==> src/rtl/core_io_pkg.sv <==
// Shared types and constants for the core character-output UART.
// Holds the UART FSM state enum and the 8N1 frame constants.
package core_io_pkg;

   typedef enum logic [1:0] {
      UART_IDLE,
      UART_START,
      UART_DATA,
      UART_STOP
   } uart_state_t;

   localparam int   UART_DATA_BITS  = 8;
   localparam logic UART_IDLE_LEVEL = 1'b1;

endpackage

==> src/rtl/core_out_uart_if.sv <==
// Bundle between the core's character output port and the UART.
// master: core side (drives in_en/in_data); slave: UART (drives status + tx).
interface core_out_uart_if #(
   parameter int FIFO_DEPTH_LOG2 = 4
);
   import core_io_pkg::*;

   logic                        in_en;
   logic [UART_DATA_BITS-1:0]   in_data;
   logic                        tx;
   logic                        busy;
   logic                        overflow;
   logic [FIFO_DEPTH_LOG2:0]    fifo_count;

   modport master (
      output in_en, in_data,
      input  tx, busy, overflow, fifo_count
   );

   modport slave (
      input  in_en, in_data,
      output tx, busy, overflow, fifo_count
   );

endinterface

==> src/rtl/sync_fifo.sv <==
// Single-clock FIFO; pushes are refused when full even if a pop shares the edge.
// Ports: clock, reset, push/push_data, pop/pop_data (show-ahead), count, full, empty.
module sync_fifo #(
   parameter int WIDTH      = 8,
   parameter int DEPTH_LOG2 = 4
) (
   input  logic                  clock,
   input  logic                  reset,
   input  logic                  push,
   input  logic [WIDTH-1:0]      push_data,
   input  logic                  pop,
   output logic [WIDTH-1:0]      pop_data,
   output logic [DEPTH_LOG2:0]   count,
   output logic                  full,
   output logic                  empty
);

   localparam int DEPTH = 1 << DEPTH_LOG2;
   localparam logic [DEPTH_LOG2:0] FULL_CNT = (DEPTH_LOG2 + 1)'(DEPTH);

   logic [WIDTH-1:0]      mem [DEPTH];
   logic [DEPTH_LOG2-1:0] wr_ptr;
   logic [DEPTH_LOG2-1:0] rd_ptr;
   logic                  do_push;
   logic                  do_pop;

   // full/empty come from the registered count, so a same-edge pop
   // never frees a slot for the incoming byte.
   assign full     = (count == FULL_CNT);
   assign empty    = (count == '0);
   assign do_push  = push && !full;
   assign do_pop   = pop && !empty;
   assign pop_data = mem[rd_ptr];

   always_ff @(posedge clock) begin
      if (reset) begin
         wr_ptr <= '0;
         rd_ptr <= '0;
         count  <= '0;
      end else begin
         if (do_push) wr_ptr <= wr_ptr + 1'b1;
         if (do_pop)  rd_ptr <= rd_ptr + 1'b1;
         case ({do_push, do_pop})
            2'b10:   count <= count + 1'b1;
            2'b01:   count <= count - 1'b1;
            default: count <= count;
         endcase
      end
   end

   always_ff @(posedge clock) begin
      if (do_push) mem[wr_ptr] <= push_data;
   end

endmodule

==> src/rtl/core_out_uart.sv <==
// Buffers core output bytes and sends them as 8N1 UART frames, LSB first.
// Ports: clock, reset, bus (slave: in_en/in_data in; tx/busy/overflow/fifo_count out).
module core_out_uart
   import core_io_pkg::*;
#(
   parameter int CLOCK_DIV       = 16,
   parameter int FIFO_DEPTH_LOG2 = 4
) (
   input  logic           clock,
   input  logic           reset,
   core_out_uart_if.slave bus
);

   localparam int BW = $clog2(CLOCK_DIV);
   localparam int IW = $clog2(UART_DATA_BITS);
   localparam logic [BW-1:0] RELOAD   = BW'(CLOCK_DIV - 1);
   localparam logic [IW-1:0] LAST_IDX = IW'(UART_DATA_BITS - 1);

   uart_state_t               state_q, state_d;
   logic [UART_DATA_BITS-1:0] sr_q, sr_d;
   logic [BW-1:0]             bitcnt_q, bitcnt_d;
   logic [IW-1:0]             idx_q, idx_d;
   logic                      tx_q, tx_d;
   logic                      ovf_q;

   logic                      pop;
   logic [UART_DATA_BITS-1:0] head;
   logic [FIFO_DEPTH_LOG2:0]  count;
   logic                      full;
   logic                      empty;

   sync_fifo #(
      .WIDTH      (UART_DATA_BITS),
      .DEPTH_LOG2 (FIFO_DEPTH_LOG2)
   ) u_fifo (
      .clock     (clock),
      .reset     (reset),
      .push      (bus.in_en),
      .push_data (bus.in_data),
      .pop       (pop),
      .pop_data  (head),
      .count     (count),
      .full      (full),
      .empty     (empty)
   );

   always_ff @(posedge clock) begin
      if (reset) begin
         state_q  <= UART_IDLE;
         sr_q     <= '0;
         bitcnt_q <= '0;
         idx_q    <= '0;
         tx_q     <= UART_IDLE_LEVEL;
         ovf_q    <= 1'b0;
      end else begin
         state_q  <= state_d;
         sr_q     <= sr_d;
         bitcnt_q <= bitcnt_d;
         idx_q    <= idx_d;
         tx_q     <= tx_d;
         ovf_q    <= ovf_q | (bus.in_en & full);
      end
   end

   always_comb begin
      state_d  = state_q;
      sr_d     = sr_q;
      bitcnt_d = bitcnt_q;
      idx_d    = idx_q;
      tx_d     = tx_q;
      pop      = 1'b0;
      unique case (state_q)
         UART_IDLE: begin
            tx_d = UART_IDLE_LEVEL;
            if (!empty) begin
               pop      = 1'b1;
               sr_d     = head;
               tx_d     = ~UART_IDLE_LEVEL;
               bitcnt_d = RELOAD;
               state_d  = UART_START;
            end
         end
         UART_START: begin
            if (bitcnt_q == '0) begin
               tx_d     = sr_q[0];
               sr_d     = sr_q >> 1;
               idx_d    = '0;
               bitcnt_d = RELOAD;
               state_d  = UART_DATA;
            end else begin
               bitcnt_d = bitcnt_q - 1'b1;
            end
         end
         UART_DATA: begin
            if (bitcnt_q == '0) begin
               bitcnt_d = RELOAD;
               if (idx_q == LAST_IDX) begin
                  tx_d    = UART_IDLE_LEVEL;
                  state_d = UART_STOP;
               end else begin
                  tx_d  = sr_q[0];
                  sr_d  = sr_q >> 1;
                  idx_d = idx_q + 1'b1;
               end
            end else begin
               bitcnt_d = bitcnt_q - 1'b1;
            end
         end
         UART_STOP: begin
            if (bitcnt_q == '0) state_d = UART_IDLE;
            else bitcnt_d = bitcnt_q - 1'b1;
         end
         default: state_d = UART_IDLE;
      endcase
   end

   assign bus.tx         = tx_q;
   assign bus.busy       = (state_q != UART_IDLE) || !empty;
   assign bus.overflow   = ovf_q;
   assign bus.fifo_count = count;

endmodule
==> src/flat_wrapper.sv <==
// flat-port wrapper written by rule: the top's interface ports become plain ports
module core_out_uart_flat import core_io_pkg::*;
#(
   parameter int CLOCK_DIV       = 16,
   parameter int FIFO_DEPTH_LOG2 = 4
)
  (clock, reset, bus_in_en, bus_in_data, bus_tx, bus_busy, bus_overflow, bus_fifo_count);
  core_out_uart_if #(.FIFO_DEPTH_LOG2(FIFO_DEPTH_LOG2)) bus_i ();
  input  logic clock;
  input  logic reset;
  input wire logic [$bits(bus_i.in_en)-1:0] bus_in_en;
  input wire logic [$bits(bus_i.in_data)-1:0] bus_in_data;
  output wire logic [$bits(bus_i.tx)-1:0] bus_tx;
  output wire logic [$bits(bus_i.busy)-1:0] bus_busy;
  output wire logic [$bits(bus_i.overflow)-1:0] bus_overflow;
  output wire logic [$bits(bus_i.fifo_count)-1:0] bus_fifo_count;
  assign bus_i.in_en = bus_in_en;
  assign bus_i.in_data = bus_in_data;
  assign bus_tx = bus_i.tx;
  assign bus_busy = bus_i.busy;
  assign bus_overflow = bus_i.overflow;
  assign bus_fifo_count = bus_i.fifo_count;
  core_out_uart #(.CLOCK_DIV(CLOCK_DIV), .FIFO_DEPTH_LOG2(FIFO_DEPTH_LOG2)) u_core (.clock(clock), .reset(reset), .bus(bus_i));
endmodule
==> config.mk <==
export PLATFORM = ihp-sg13g2
export DESIGN_NAME = core_out_uart_flat
export DESIGN_NICKNAME = d
export VERILOG_FILES = /design/src/rtl/core_io_pkg.sv /design/src/rtl/core_out_uart_if.sv /design/src/rtl/sync_fifo.sv /design/src/rtl/core_out_uart.sv /design/src/flat_wrapper.sv
export SDC_FILE = /design/constraint.sdc
export NUM_CORES = 1
export LEC_CHECK = 0
export BUFFER_PORTS_ARGS = -buffer_cell sg13g2_buf_2
export CAP_MARGIN = 30
export CORE_MARGIN = 20
export CORE_UTILIZATION = 55
export DETAILED_ROUTE_END_ITERATION = 10
export PLACE_DENSITY_LB_ADDON = 0.15
export SYNTH_ARGS = -nofsm -noshare
export SYNTH_HDL_FRONTEND = slang
export SYNTH_HIERARCHICAL = 1
export SYNTH_SLANG_ARGS = --single-unit
==> constraint.sdc <==
create_clock -name clock -period 1.4 [get_ports clock]
set_input_delay 0.21 -clock clock [delete_from_list [all_inputs] [get_ports clock]]
set_output_delay 0.21 -clock clock [all_outputs]
set_load 0.05 [all_outputs]
==> results.md, run 1 <==
* Status: finished, violations left
* Violations in the final reports: fanout limit
* Sink of the worst hold path: u_core/u_fifo/mem[5][6]
* Max-fanout violation count at 1
* Cells on Worst Hold Path at 2
* VDD IR max at 19.2 mV
* Count of unique library cells instantiated by Yosys at 35
* TritonCTS clock tree: built
* Setup_tns at 0 ns
* Fin worst setup slack at 0.0419 ns
* Initial Util at 56.6%
* Die W at 203 µm
* Arr. time, crit path at 1.15 ns
* DRC Markers at 0
* H-tree levels at 5
* Core ar. at 25800 µm²
* Final Util at 68.7%
* I/O Buffers at 18
* ANT cells at 0
* Hold Path Class: in -> reg
* Pre-CTS WS at -0.00908 ns
* Largest net degree at the start of global routing at 17
* Worst r2r path cells at 8
* Total number of vias at 5206
* TritonCTS Buffers at 49
* Share of cells above drive strength 1 at 13.2%
* RSZ-0062 raised after global routing: yes
* Placed cells at 811
* CTS root buf: buf_8
* Req. time, crit path at 1.19 ns
* Final hold viol count at 0
* Final count of negative-setup-slack endpoints at 0
* Worst slew margin at 77.8%
* DRT Metal2 WL at 13300 µm
* Row cnt at 42
* R2R Setup Slk at 0.07 ns
* Remaining antenna violation count at 0
* Fillers at 1089
* Post-synthesis register bit count at 164
* Global-route wire length before repair at 37600 µm
* Synth Flop Type: dfrbpq_1
* Storage cell area at 8040 µm²
* Clock buffer depth at 3
* Pwr/cell area at 853 nW/µm²
* Switch Pwr at 3010 µW
* Overall routing resource usage at 7.88%
* Fin. max-slew vios at 0
* CTS Hold Buffers Added at 0
* Setup crit end kind: output port
* Sequential Power Share at 49.3%
* Period utilization at 97.0%
* Worst r2r dst: u_core/sr_q[3]
* Yosys Warn Count at 5
* Fmax at 736 MHz
* Initial antenna violation count at 0
* Area of the multi-input gates at 5850 µm²
* Vias per cell at 5.93
* DRT iter0 DRCs at 334
* Die ar. at 41100 µm²
* Die height at 203 µm
* Worst-Margin Slew at 0.557 ns
* GR Overflow Total at 0
* Number of global-route vias before repair at 5635
* Area Overhead vs Synth at 21.5%
* Max-cap violation count at 0
* Post-synthesis sequential area ratio at 55.2%
* Logic pwr share at 17.9%
* HP Start: bus_in_data[6]
* CP startpoint kind: flip-flop
* Routed wl Metal3 at 10100 µm
* Clk_skew at 0.0116 ns
* Sw Share at 19.9%
* Min Tclk post-route at 1.36 ns
* WS Path Type: reg -> out
* Drt wl/cell at 27.2 µm
* Worst skew pair latency at 0.38 ns
* DRT Wirelength at 23900 µm
* Fin cells at 878
* Pleak at 0.636 µW
* CP Max Fanout at 3
* Tap cells at 0
* I/O pin total at 19
* Total clock sinks at 164
* # nets final at 886
* Avg Synthesized Cell Area at 23.6 µm²
* GPL Wtd Cong at 0.478
* Post-DP HPWL at 17400 µm
* Synthesized cell area at 14600 µm²
* Clock slew at the register clock pins of the worst setup and hold paths at 0.03 ns
* Pre-antenna DRT Iters at 4
* Syn Inst Count at 616
* Metal4 WL at 441 µm
* Clk pwr share at 32.8%
* Total internal power at 12100 µW
-- stage by stage --
stage	total power (µW)	area, µm²	hold slack, ns
finish	15100	17700	0.0648
global placement	9950	16000	0.276
global route	15600	17700	0.0426
CTS	15100	17600	0.0404
floorplan	9480	15800	0.282
detailed placement	10000	16000	0.289
-- worst max-delay path: stages, from the launching register on --
cell,delay [ns]
dfrbpq_2,0.19
or4_2,0.26
nor2_2,0.08
buf_2,0.10
nand2_2,0.05
buf_8,0.10
-- routing by layer --
layer	track usage, %	share of wire (%)	vias up
Metal4	0.0749	1.8	0
Metal5	0	0	-
Metal2	20.1	56	2376
Metal3	12.2	42	84
Metal1	-	-	2746
-- synth_stat cells (6+ instances only) --
library cell	n	area, µm²
a21oi_1	16	145
a221oi_1	6	87.1
a22oi_1	17	184
buf_1	38	276
buf_2	14	127
buf_8	6	142
dfrbpq_1	164	8030
inv_1	14	76.2
mux2_1	151	2740
mux4_1	32	1220
nand2_1	17	123
nand2b_1	7	63.5
nand3_1	12	109
nand4_1	7	76.2
nor2_1	32	232
nor2b_1	24	218
nor3_1	8	72.6
o21ai_1	11	99.8
-- cells by family after synthesis --
logic type | share of synthesized area [%]
other cells | 0.0997
compound gates | 3.82
flops | 55.2
simple gates | 8.27
xor+xnor | 0.598
mux | 27.2
buf+inv | 4.87
-- cells in the final DEF, fill, tap and decap left out, types with 2 or more instances in the layout --
cell type	n
a21o_1	2
a21oi_1	16
a221oi_1	6
a22oi_1	17
and2_1	3
and3_1	3
and4_1	2
buf_1	61
buf_16	16
buf_2	35
buf_4	5
buf_8	41
dfrbpq_1	160
dfrbpq_2	4
inv_1	18
mux2_1	151
mux4_1	32
nand2_1	13
nand2_2	6
nand2b_1	7
nand3_1	12
nand3b_1	4
nand4_1	7
nor2_1	29
nor2_2	3
nor2b_1	24
nor3_1	6
nor3_2	2
nor4_1	4
nor4_2	2
o21ai_1	11
or2_1	3
tiehi	164
xnor2_1	4
xor2_1	2
-- worst max path at each step --
| stage | start | end | slack [ns] | cells past startpoint |
|---|---|---|---|---|
| finish | u_core/u_fifo/count[1] | bus_busy | 0.04 | 5 |
| global route | u_core/u_fifo/count[0] | bus_busy | -0.02 | 5 |
| CTS | u_core/u_fifo/count[1] | bus_busy | -0.003 | 5 |
| detailed placement | u_core/u_fifo/count[3] | flip-flop | -0.009 | 8 |
| global placement | u_core/u_fifo/count[3] | flip-flop | 0.01 | 8 |
| floorplan | u_core/u_fifo/count[3] | u_core/u_fifo/count[4] | -0.10 | 10 |
-- timing repair --
item,CTS,global route
setup buffers,5,8
pin swaps,1,5
setup endpoints to repair,7,37
hold endpoints to repair,0,0
resized for setup,5,7
-- power by group through the flow --
stage	Combinational, µW	Sequential, µW	Clock (µW)
global route	2920	7510	5210
CTS	2620	7450	4990
floorplan	2030	7450	0
global placement	2470	7480	0
finish	2700	7450	4950
detailed placement	2520	7510	0
-- cell type report --
type,instances,area share [%]
repair buffers,108,5.73
clock buffers,50,8.54
clock inverters,4,0.123
multi-input cells,374,33.0
flip-flops and latches,164,45.4
inverters,14,0.430
tie cells,164,6.72
-- flip-flops by register name, summed over array words and instances (netlist names), named ones only --
signal                count
u_core/sr_q               8
u_core/u_fifo/count       5
u_core/u_fifo/rd_ptr      4
u_core/u_fifo/mem       128
u_core/state_q            2
u_core/u_fifo/wr_ptr      4
u_core/bitcnt_q           4
u_core/idx_q              3
u_core/bus.tx             1
u_core/bus.overflow       1
(Power assumes the default switching activity.)
==> inputs of run 2 (changes only) <==
CORE_MARGIN = not set   (was 20)
CORE_UTILIZATION = 66   (was 55)
clock period = 1.6 ns   (was 1.4 ns; I/O delays follow)
==> run 2 against run 1 <==
Against the previous run: combinational power decreased by 11%; wire length increased by 4.4%; non-clock buffer count rose by 2; total power decreased by 13%; the flow still finishes with violations (fanout limit); design area is 0.32% lower; critical endpoint is now u_core/u_fifo/mem[11][4]; first-iteration DRC count decreased by 25%; final cell count increased by 0.11%; register-to-register slack hardly changed; flip-flop and latch count unchanged; die area decreased by 18%.
==> results.md, run 2 (same netlist as run 1, synthesis figures left out) <==
* Setup crit end kind: flip-flop (was output port)
* ANT cells at 0 (unchanged)
* GR Overflow Total at 0 (unchanged)
* WS Path Type: reg -> reg (was reg -> out)
* Total clock sinks at 164 (unchanged)
* Core ar. at 21200 µm² (was 25800 µm²)
* Worst slew margin at 74.4% (was 77.8%)
* Overall routing resource usage at 10.3% (was 7.88%)
* Fin. max-slew vios at 0 (unchanged)
* Critical path's slowest cell: buf_1 (was or4_2)
* CP Max Fanout at 8 (was 3)
* Pleak at 0.366 µW (was 0.636 µW)
* DRT iter0 DRCs at 251 (was 334)
* I/O pin total at 19 (unchanged)
* Fillers at 672 (was 1089)
* Hold Path Class: in -> reg (unchanged)
* Most frequent cells in the layout: 164 x tiehi, 160 x dfrbpq_1, 151 x mux2_1 (unchanged)
* Critical Path Most Common Cell: buf_1
* Tap cells at 0 (unchanged)
* Number of global-route vias before repair at 5815 (was 5635)
* CP startpoint kind: flip-flop (unchanged)
* Routed wl Metal3 at 10700 µm (was 10100 µm)
* Final hold viol count at 0 (unchanged)
* Clk_skew at 0.0231 ns (was 0.0116 ns)
* Most common cell after layout, fill and taps aside: tiehi (unchanged)
* Area Overhead vs Synth at 21.2% (was 21.5%)
* WHS at 0.0462 ns (was 0.0648 ns)
* CP Cell Sequence: nor4_2 -> buf_1 -> a21oi_1 -> nand3_1 -> buf_1 -> mux2_1 (was or4_2 -> nor2_2 -> buf_2 -> nand2_2 -> buf_8)
* DRC Markers at 0 (unchanged)
* Fmax at 648 MHz
* Max-cap violation count at 0 (unchanged)
* Min Tclk post-route at 1.54 ns
* Initial Util at 68.6% (was 56.6%)
* Worst-Margin Slew at 0.643 ns (was 0.557 ns)
* Final Util at 83.1% (was 68.7%)
* Placement-stage cell area at 15900 µm² (was 16000 µm²)
* Remaining antenna violation count at 0 (unchanged)
* Max FFs per register at 128 (unchanged)
* Metal4 WL at 649 µm (was 441 µm)
* TritonCTS Buffers at 49 (unchanged)
* Pre-antenna DRT Iters at 7 (was 4)
* Arr. time, crit path at 1.79 ns (was 1.15 ns)
* Die ar. at 33700 µm² (was 41100 µm²)
* Clock slew at the register clock pins of the worst setup and hold paths at 0.03 ns (about the same)
* Clock buffer depth at 3 (unchanged)
* Pwr/cell area at 748 nW/µm² (was 853 nW/µm²)
* CP delay by family, top: buffers and inverters (was simple AND/OR/NAND/NOR gates)
* Total chip power at 13200 µW (was 15100 µW)
* GPL Wtd Cong at 0.456 (was 0.478)
* Post-DP HPWL at 17200 µm (was 17400 µm)
* VDD IR max at 14.8 mV (was 19.2 mV)
* Design Area, Final at 17600 µm² (was 17700 µm²)
* Drt wl/cell at 28.3 µm (was 27.2 µm)
* Top flop regs: u_core/u_fifo/mem (128), u_core/sr_q (8), u_core/u_fifo/count (5) (unchanged)
* Period utilization at 96.4%
* I/O Buffers at 18 (unchanged)
* TritonCTS clock tree: built (unchanged)
* CTS Hold Buffers Added at 0 (unchanged)
* Final count of negative-setup-slack endpoints at 0 (unchanged)
* Req. time, crit path at 1.85 ns (was 1.19 ns)
* Largest net degree at the start of global routing at 17 (unchanged)
* Largest reg by FF count: u_core/u_fifo/mem (unchanged)
* Critical path buffers and inverters at 2 (unchanged)
* Die height at 184 µm (was 203 µm)
* CTS root buf: buf_8 (unchanged)
* Total number of vias at 5329 (was 5206)
* Share of cells above drive strength 1 at 12.6% (was 13.2%)
* Max-fanout violation count at 1 (unchanged)
* Slowest Stage Delay on Critical Path at 0.28 ns (was 0.26 ns)
* # nets final at 888 (was 886)
* DRT Metal2 WL at 13600 µm (was 13300 µm)
* Vias per cell at 6.06 (was 5.93)
* Worst skew pair latency at 0.38 ns (about the same)
* RSZ-0062 raised after global routing: yes (unchanged)
* Violations in the final reports: fanout limit (unchanged)
* Uppermost layer routed: Metal4 (unchanged)
* Status: finished, violations left (unchanged)
* Initial antenna violation count at 0 (unchanged)
* DRT Wirelength at 24900 µm (was 23900 µm)
* Die W at 184 µm (was 203 µm)
* Global-route wire length before repair at 39800 µm (was 37600 µm)
* H-tree levels at 5 (unchanged)
* Row cnt at 38 (was 42)
## run 2: cell types whose count changed in the layout (fill, tap and decap cells not counted)
cell	previous run	this run
buf_1	61	68
buf_8	41	35
nand2_1	13	17
nand2_2	6	2
buf_2	35	32
buf_4	5	8
nor2_1	29	27
nor2_2	3	5
nor3_1	6	4
nor3_2	2	4
nor4_1	4	3
nor4_2	2	3
## run 2: layout make-up
cell class / instances / area [µm²] / area share (%)
Tie cell: 164 / 1190 / 6.74
Sequential cell: 164 / 8040 / 45.6
Inverter: 14 / 76.2 / 0.432
Timing Repair Buffer: 110 / 947 / 5.37
Multi-Input combinational cell: 374 / 5870 / 33.2
Clock inverter: 4 / 21.8 / 0.123
Clock buffer: 49 / 1500 / 8.52
## run 2: path summary, 6_finish.rpt
path | startpoint | end | slack (ns) | cells after the start
setup / recovery | u_core/u_fifo/count[3] | u_core/u_fifo/mem[11][4] | 0.06 | 6
hold / removal | reset | u_core/u_fifo/rd_ptr[0] | 0.05 | 2
setup reg to reg | u_core/u_fifo/count[3] | u_core/u_fifo/mem[11][4] | 0.06 | 6
hold reg to reg | u_core/bus.overflow | u_core/bus.overflow | 0.30 | 2
## run 2: what timing repair did
item,CTS,global route
gates resized for setup,9,12
setup buffers,6,6
setup endpoints to repair,30,45
pin swaps,4,7
## run 2: through the flow
step	TNS, ns	std cells	setup WS, ns
3_3_place_gp	-3.12	815	-0.186
4_1_cts	0	873	0.00293
2_1_floorplan	0	778	0.0357
3_5_place_dp	-5.37	815	-0.276
6_report	0	879	0.0578
5_1_grt	-0.167	879	-0.0465
## run 2: routing by layer
metal,vias up,global-route usage (%)
Metal1,2743,-
Metal2,2463,26.6
Metal3,123,15.8
Metal4,0,0.0932
Metal5,-,0
## run 2: power by group
group | internal [µW] | switching [µW]
combinational | 1230 | 1160
sequential | 6290 | 211
clock | 2970 | 1340
==> inputs of run 3 (changes only) <==
CORE_UTILIZATION = 67   (was 66)
CTS_BUF_LIST = sg13g2_buf_8   (was not set)
==> run 3 against run 2 <==
Against the previous run: the run still ends with fanout limit unresolved; first-iteration DRC count is 50% higher; critical endpoint is now u_core/u_fifo/mem[15][3]; largest cell class unchanged; design area decreased by 2.4%; worst hold slack better by 0.087 ns; maximum frequency fell by 2.4%; highest routed layer is now Metal5; flip-flop and latch count unchanged.
==> results.md, run 3 (same netlist as run 1, synthesis figures left out) <==
* DRT Metal2 WL at 13200 µm (was 13600 µm)
* CP Max Fanout at 8 (unchanged)
* Min Tclk post-route at 1.58 ns (was 1.54 ns)
* Pwr/cell area at 713 nW/µm² (was 748 nW/µm²)
* Hold Path Class: in -> reg (unchanged)
* Top flop regs: u_core/u_fifo/mem (128), u_core/sr_q (8), u_core/u_fifo/count (5) (unchanged)
* VDD IR max at 7.58 mV (was 14.8 mV)
* Final hold viol count at 0 (unchanged)
* Clock buffer depth at 3 (unchanged)
* Total chip power at 12300 µW (was 13200 µW)
* Critical path's slowest cell: or4_2 (was buf_1)
* Setup crit end kind: flip-flop (unchanged)
* Logic pwr share at 18.7% (was 18.1%)
* Pre-CTS WS at -0.103 ns (was -0.276 ns)
* H-tree levels at 5 (unchanged)
* Initial antenna violation count at 0 (unchanged)
* I/O pin total at 19 (unchanged)
* Pleak at 0.371 µW (was 0.366 µW)
* Total internal power at 9760 µW (was 10500 µW)
* Max-cap violation count at 0 (unchanged)
* # nets final at 880 (was 888)
* Most common cell after layout, fill and taps aside: tiehi (unchanged)
* Tap cells at 0 (unchanged)
* Total number of vias at 5388 (was 5329)
* CP Cell Sequence: buf_2 -> or4_2 -> buf_1 -> o21ai_1 -> nor2_1 -> buf_1 -> mux2_1 (was nor4_2 -> buf_1 -> a21oi_1 -> nand3_1 -> buf_1 -> mux2_1)
* WS Path Type: reg -> reg (unchanged)
* Clk_skew at 0.00679 ns (was 0.0231 ns)
* Total clock sinks at 164 (unchanged)
* CTS root buf: buf_8 (unchanged)
* Drt wl/cell at 28.0 µm (was 28.3 µm)
* Remaining antenna violation count at 0 (unchanged)
* Share of cells above drive strength 1 at 11.9% (was 12.6%)
* Initial Util at 69.0% (was 68.6%)
* Pre-antenna DRT Iters at 5 (was 7)
* Overall routing resource usage at 10.1% (was 10.3%)
* Fin worst setup slack at 0.0194 ns (was 0.0578 ns)
* Clk pwr share at 28.2% (was 32.7%)
* Req. time, crit path at 1.78 ns (was 1.85 ns)
* Die height at 182 µm (was 184 µm)
* Worst-Margin Slew at 0.669 ns (was 0.643 ns)
* Post-DP HPWL at 17800 µm (was 17200 µm)
* Fmax at 633 MHz (was 648 MHz)
* Largest net degree at the start of global routing at 17 (unchanged)
* Largest reg by FF count: u_core/u_fifo/mem (unchanged)
* Global-route wire length before repair at 38800 µm (was 39800 µm)
* Period utilization at 98.8% (was 96.4%)
* GR Overflow Total at 0 (unchanged)
* Most frequent cells in the layout: 164 x tiehi, 160 x dfrbpq_1, 151 x mux2_1 (unchanged)
* Worst slew margin at 73.3% (was 74.4%)
* CP startpoint kind: flip-flop (unchanged)
* Die W at 182 µm (was 184 µm)
* DRC Markers at 0 (unchanged)
* Metal4 WL at 853 µm (was 649 µm)
* Clock slew at the register clock pins of the worst setup and hold paths at 0.03 ns (about the same)
* Vias per cell at 6.18 (was 6.06)
* Sequential Power Share at 53.1% (was 49.2%)
* I/O Buffers at 18 (unchanged)
* Critical Path Most Common Cell: buf_1 (unchanged)
* Setup_tns at 0 ns (unchanged)
* Max FFs per register at 128 (unchanged)
* Arr. time, crit path at 1.76 ns (was 1.79 ns)
* Fillers at 726 (was 672)
* Routed wl Metal3 at 10300 µm (was 10700 µm)
* TritonCTS Buffers at 49 (unchanged)
* Status: finished, violations left (unchanged)
* Number of global-route vias before repair at 5656 (was 5815)
* Die ar. at 33300 µm² (was 33700 µm²)
* GPL Wtd Cong at 0.459 (was 0.456)
* Core ar. at 21100 µm² (was 21200 µm²)
* Sw Share at 20.6% (was 20.5%)
* Slowest Stage Delay on Critical Path at 0.28 ns (about the same)
* Switch Pwr at 2530 µW (was 2710 µW)
* Max-fanout violation count at 1 (unchanged)
* Row cnt at 38 (unchanged)
* DRT Wirelength at 24400 µm (was 24900 µm)
* Final count of negative-setup-slack endpoints at 0 (unchanged)
* Area Overhead vs Synth at 18.3% (was 21.2%)
* Worst skew pair latency at 0.31 ns (was 0.38 ns)
* ANT cells at 0 (unchanged)
* Fin. max-slew vios at 0 (unchanged)
* Violations in the final reports: fanout limit (unchanged)
* DRT iter0 DRCs at 376 (was 251)
* TritonCTS clock tree: built (unchanged)
run 3: cell count changes in the layout (fill, tap and decap cells not counted), sizes merged:
cell and delta:
buf -8, inv +1
run 3: worst paths after layout:
| check | slack [ns] | cells after the start | from | to |
|---|---|---|---|---|
| max | 0.02 | 7 | u_core/u_fifo/count[1] | u_core/u_fifo/mem[15][3] |
| min | 0.13 | 2 | reset | u_core/idx_q[1] |
| max reg2reg | 0.02 | 7 | u_core/u_fifo/count[1] | u_core/u_fifo/mem[15][3] |
| min reg2reg | 0.31 | 2 | u_core/bus.overflow | u_core/bus.overflow |
run 3: through the flow:
step	cells	hold WS, ns	cell area (µm²)	utilization (%)
final	872	0.133	17200	81.7
after global routing	872	0.117	17200	81.7
after CTS	865	0.114	17100	81.2
after detailed placement	807	0.305	15900	75.4
after global placement	807	0.286	15900	75.4
after floorplan	778	0.282	15800	-
run 3: layer usage:
metal	share of wire [%]	track usage, %
Metal2	54	26.1
Metal3	42	15.6
Metal4	3.5	0.0405
Metal5	0.049	0
run 3: what timing repair did:
item / CTS / global route
endpoints found under the setup margin: 17 / 42
hold buffers: 0 / 0
pin swaps: 0 / 5
resized for setup: 3 / 7
setup buffers: 4 / 7
gates cloned: 0 / 0
run 3: final cells by class:
class,count,area (µm²),share of cell area (%)
tie,164,1190,6.91
timing repair buffer,102,907,5.27
clock inverter,5,27.2,0.158
multi-input combinational,374,5830,33.8
clock buffer,49,1160,6.71
inverter,14,76.2,0.442
sequential,164,8040,46.7
run 3: critical path, delay by kind of cell, from the launching register on:
family,cells,cell delay (ns)
and+or+nand+nor,2,0.37
DFF,1,0.19
AOI/OAI and AO/OA,1,0.24
buffers and inverters,3,0.46
muxes,1,0.19
run 3: power by group through the flow:
| stage | Sequential, µW | Clock (µW) | Combinational (µW) |
|---|---|---|---|
| CTS | 6530 | 3480 | 2220 |
| finish | 6520 | 3470 | 2300 |
| global route | 6560 | 3680 | 2480 |
| detailed placement | 6570 | 0 | 2170 |
| global placement | 6540 | 0 | 2100 |
| floorplan | 6520 | 0 | 1740 |
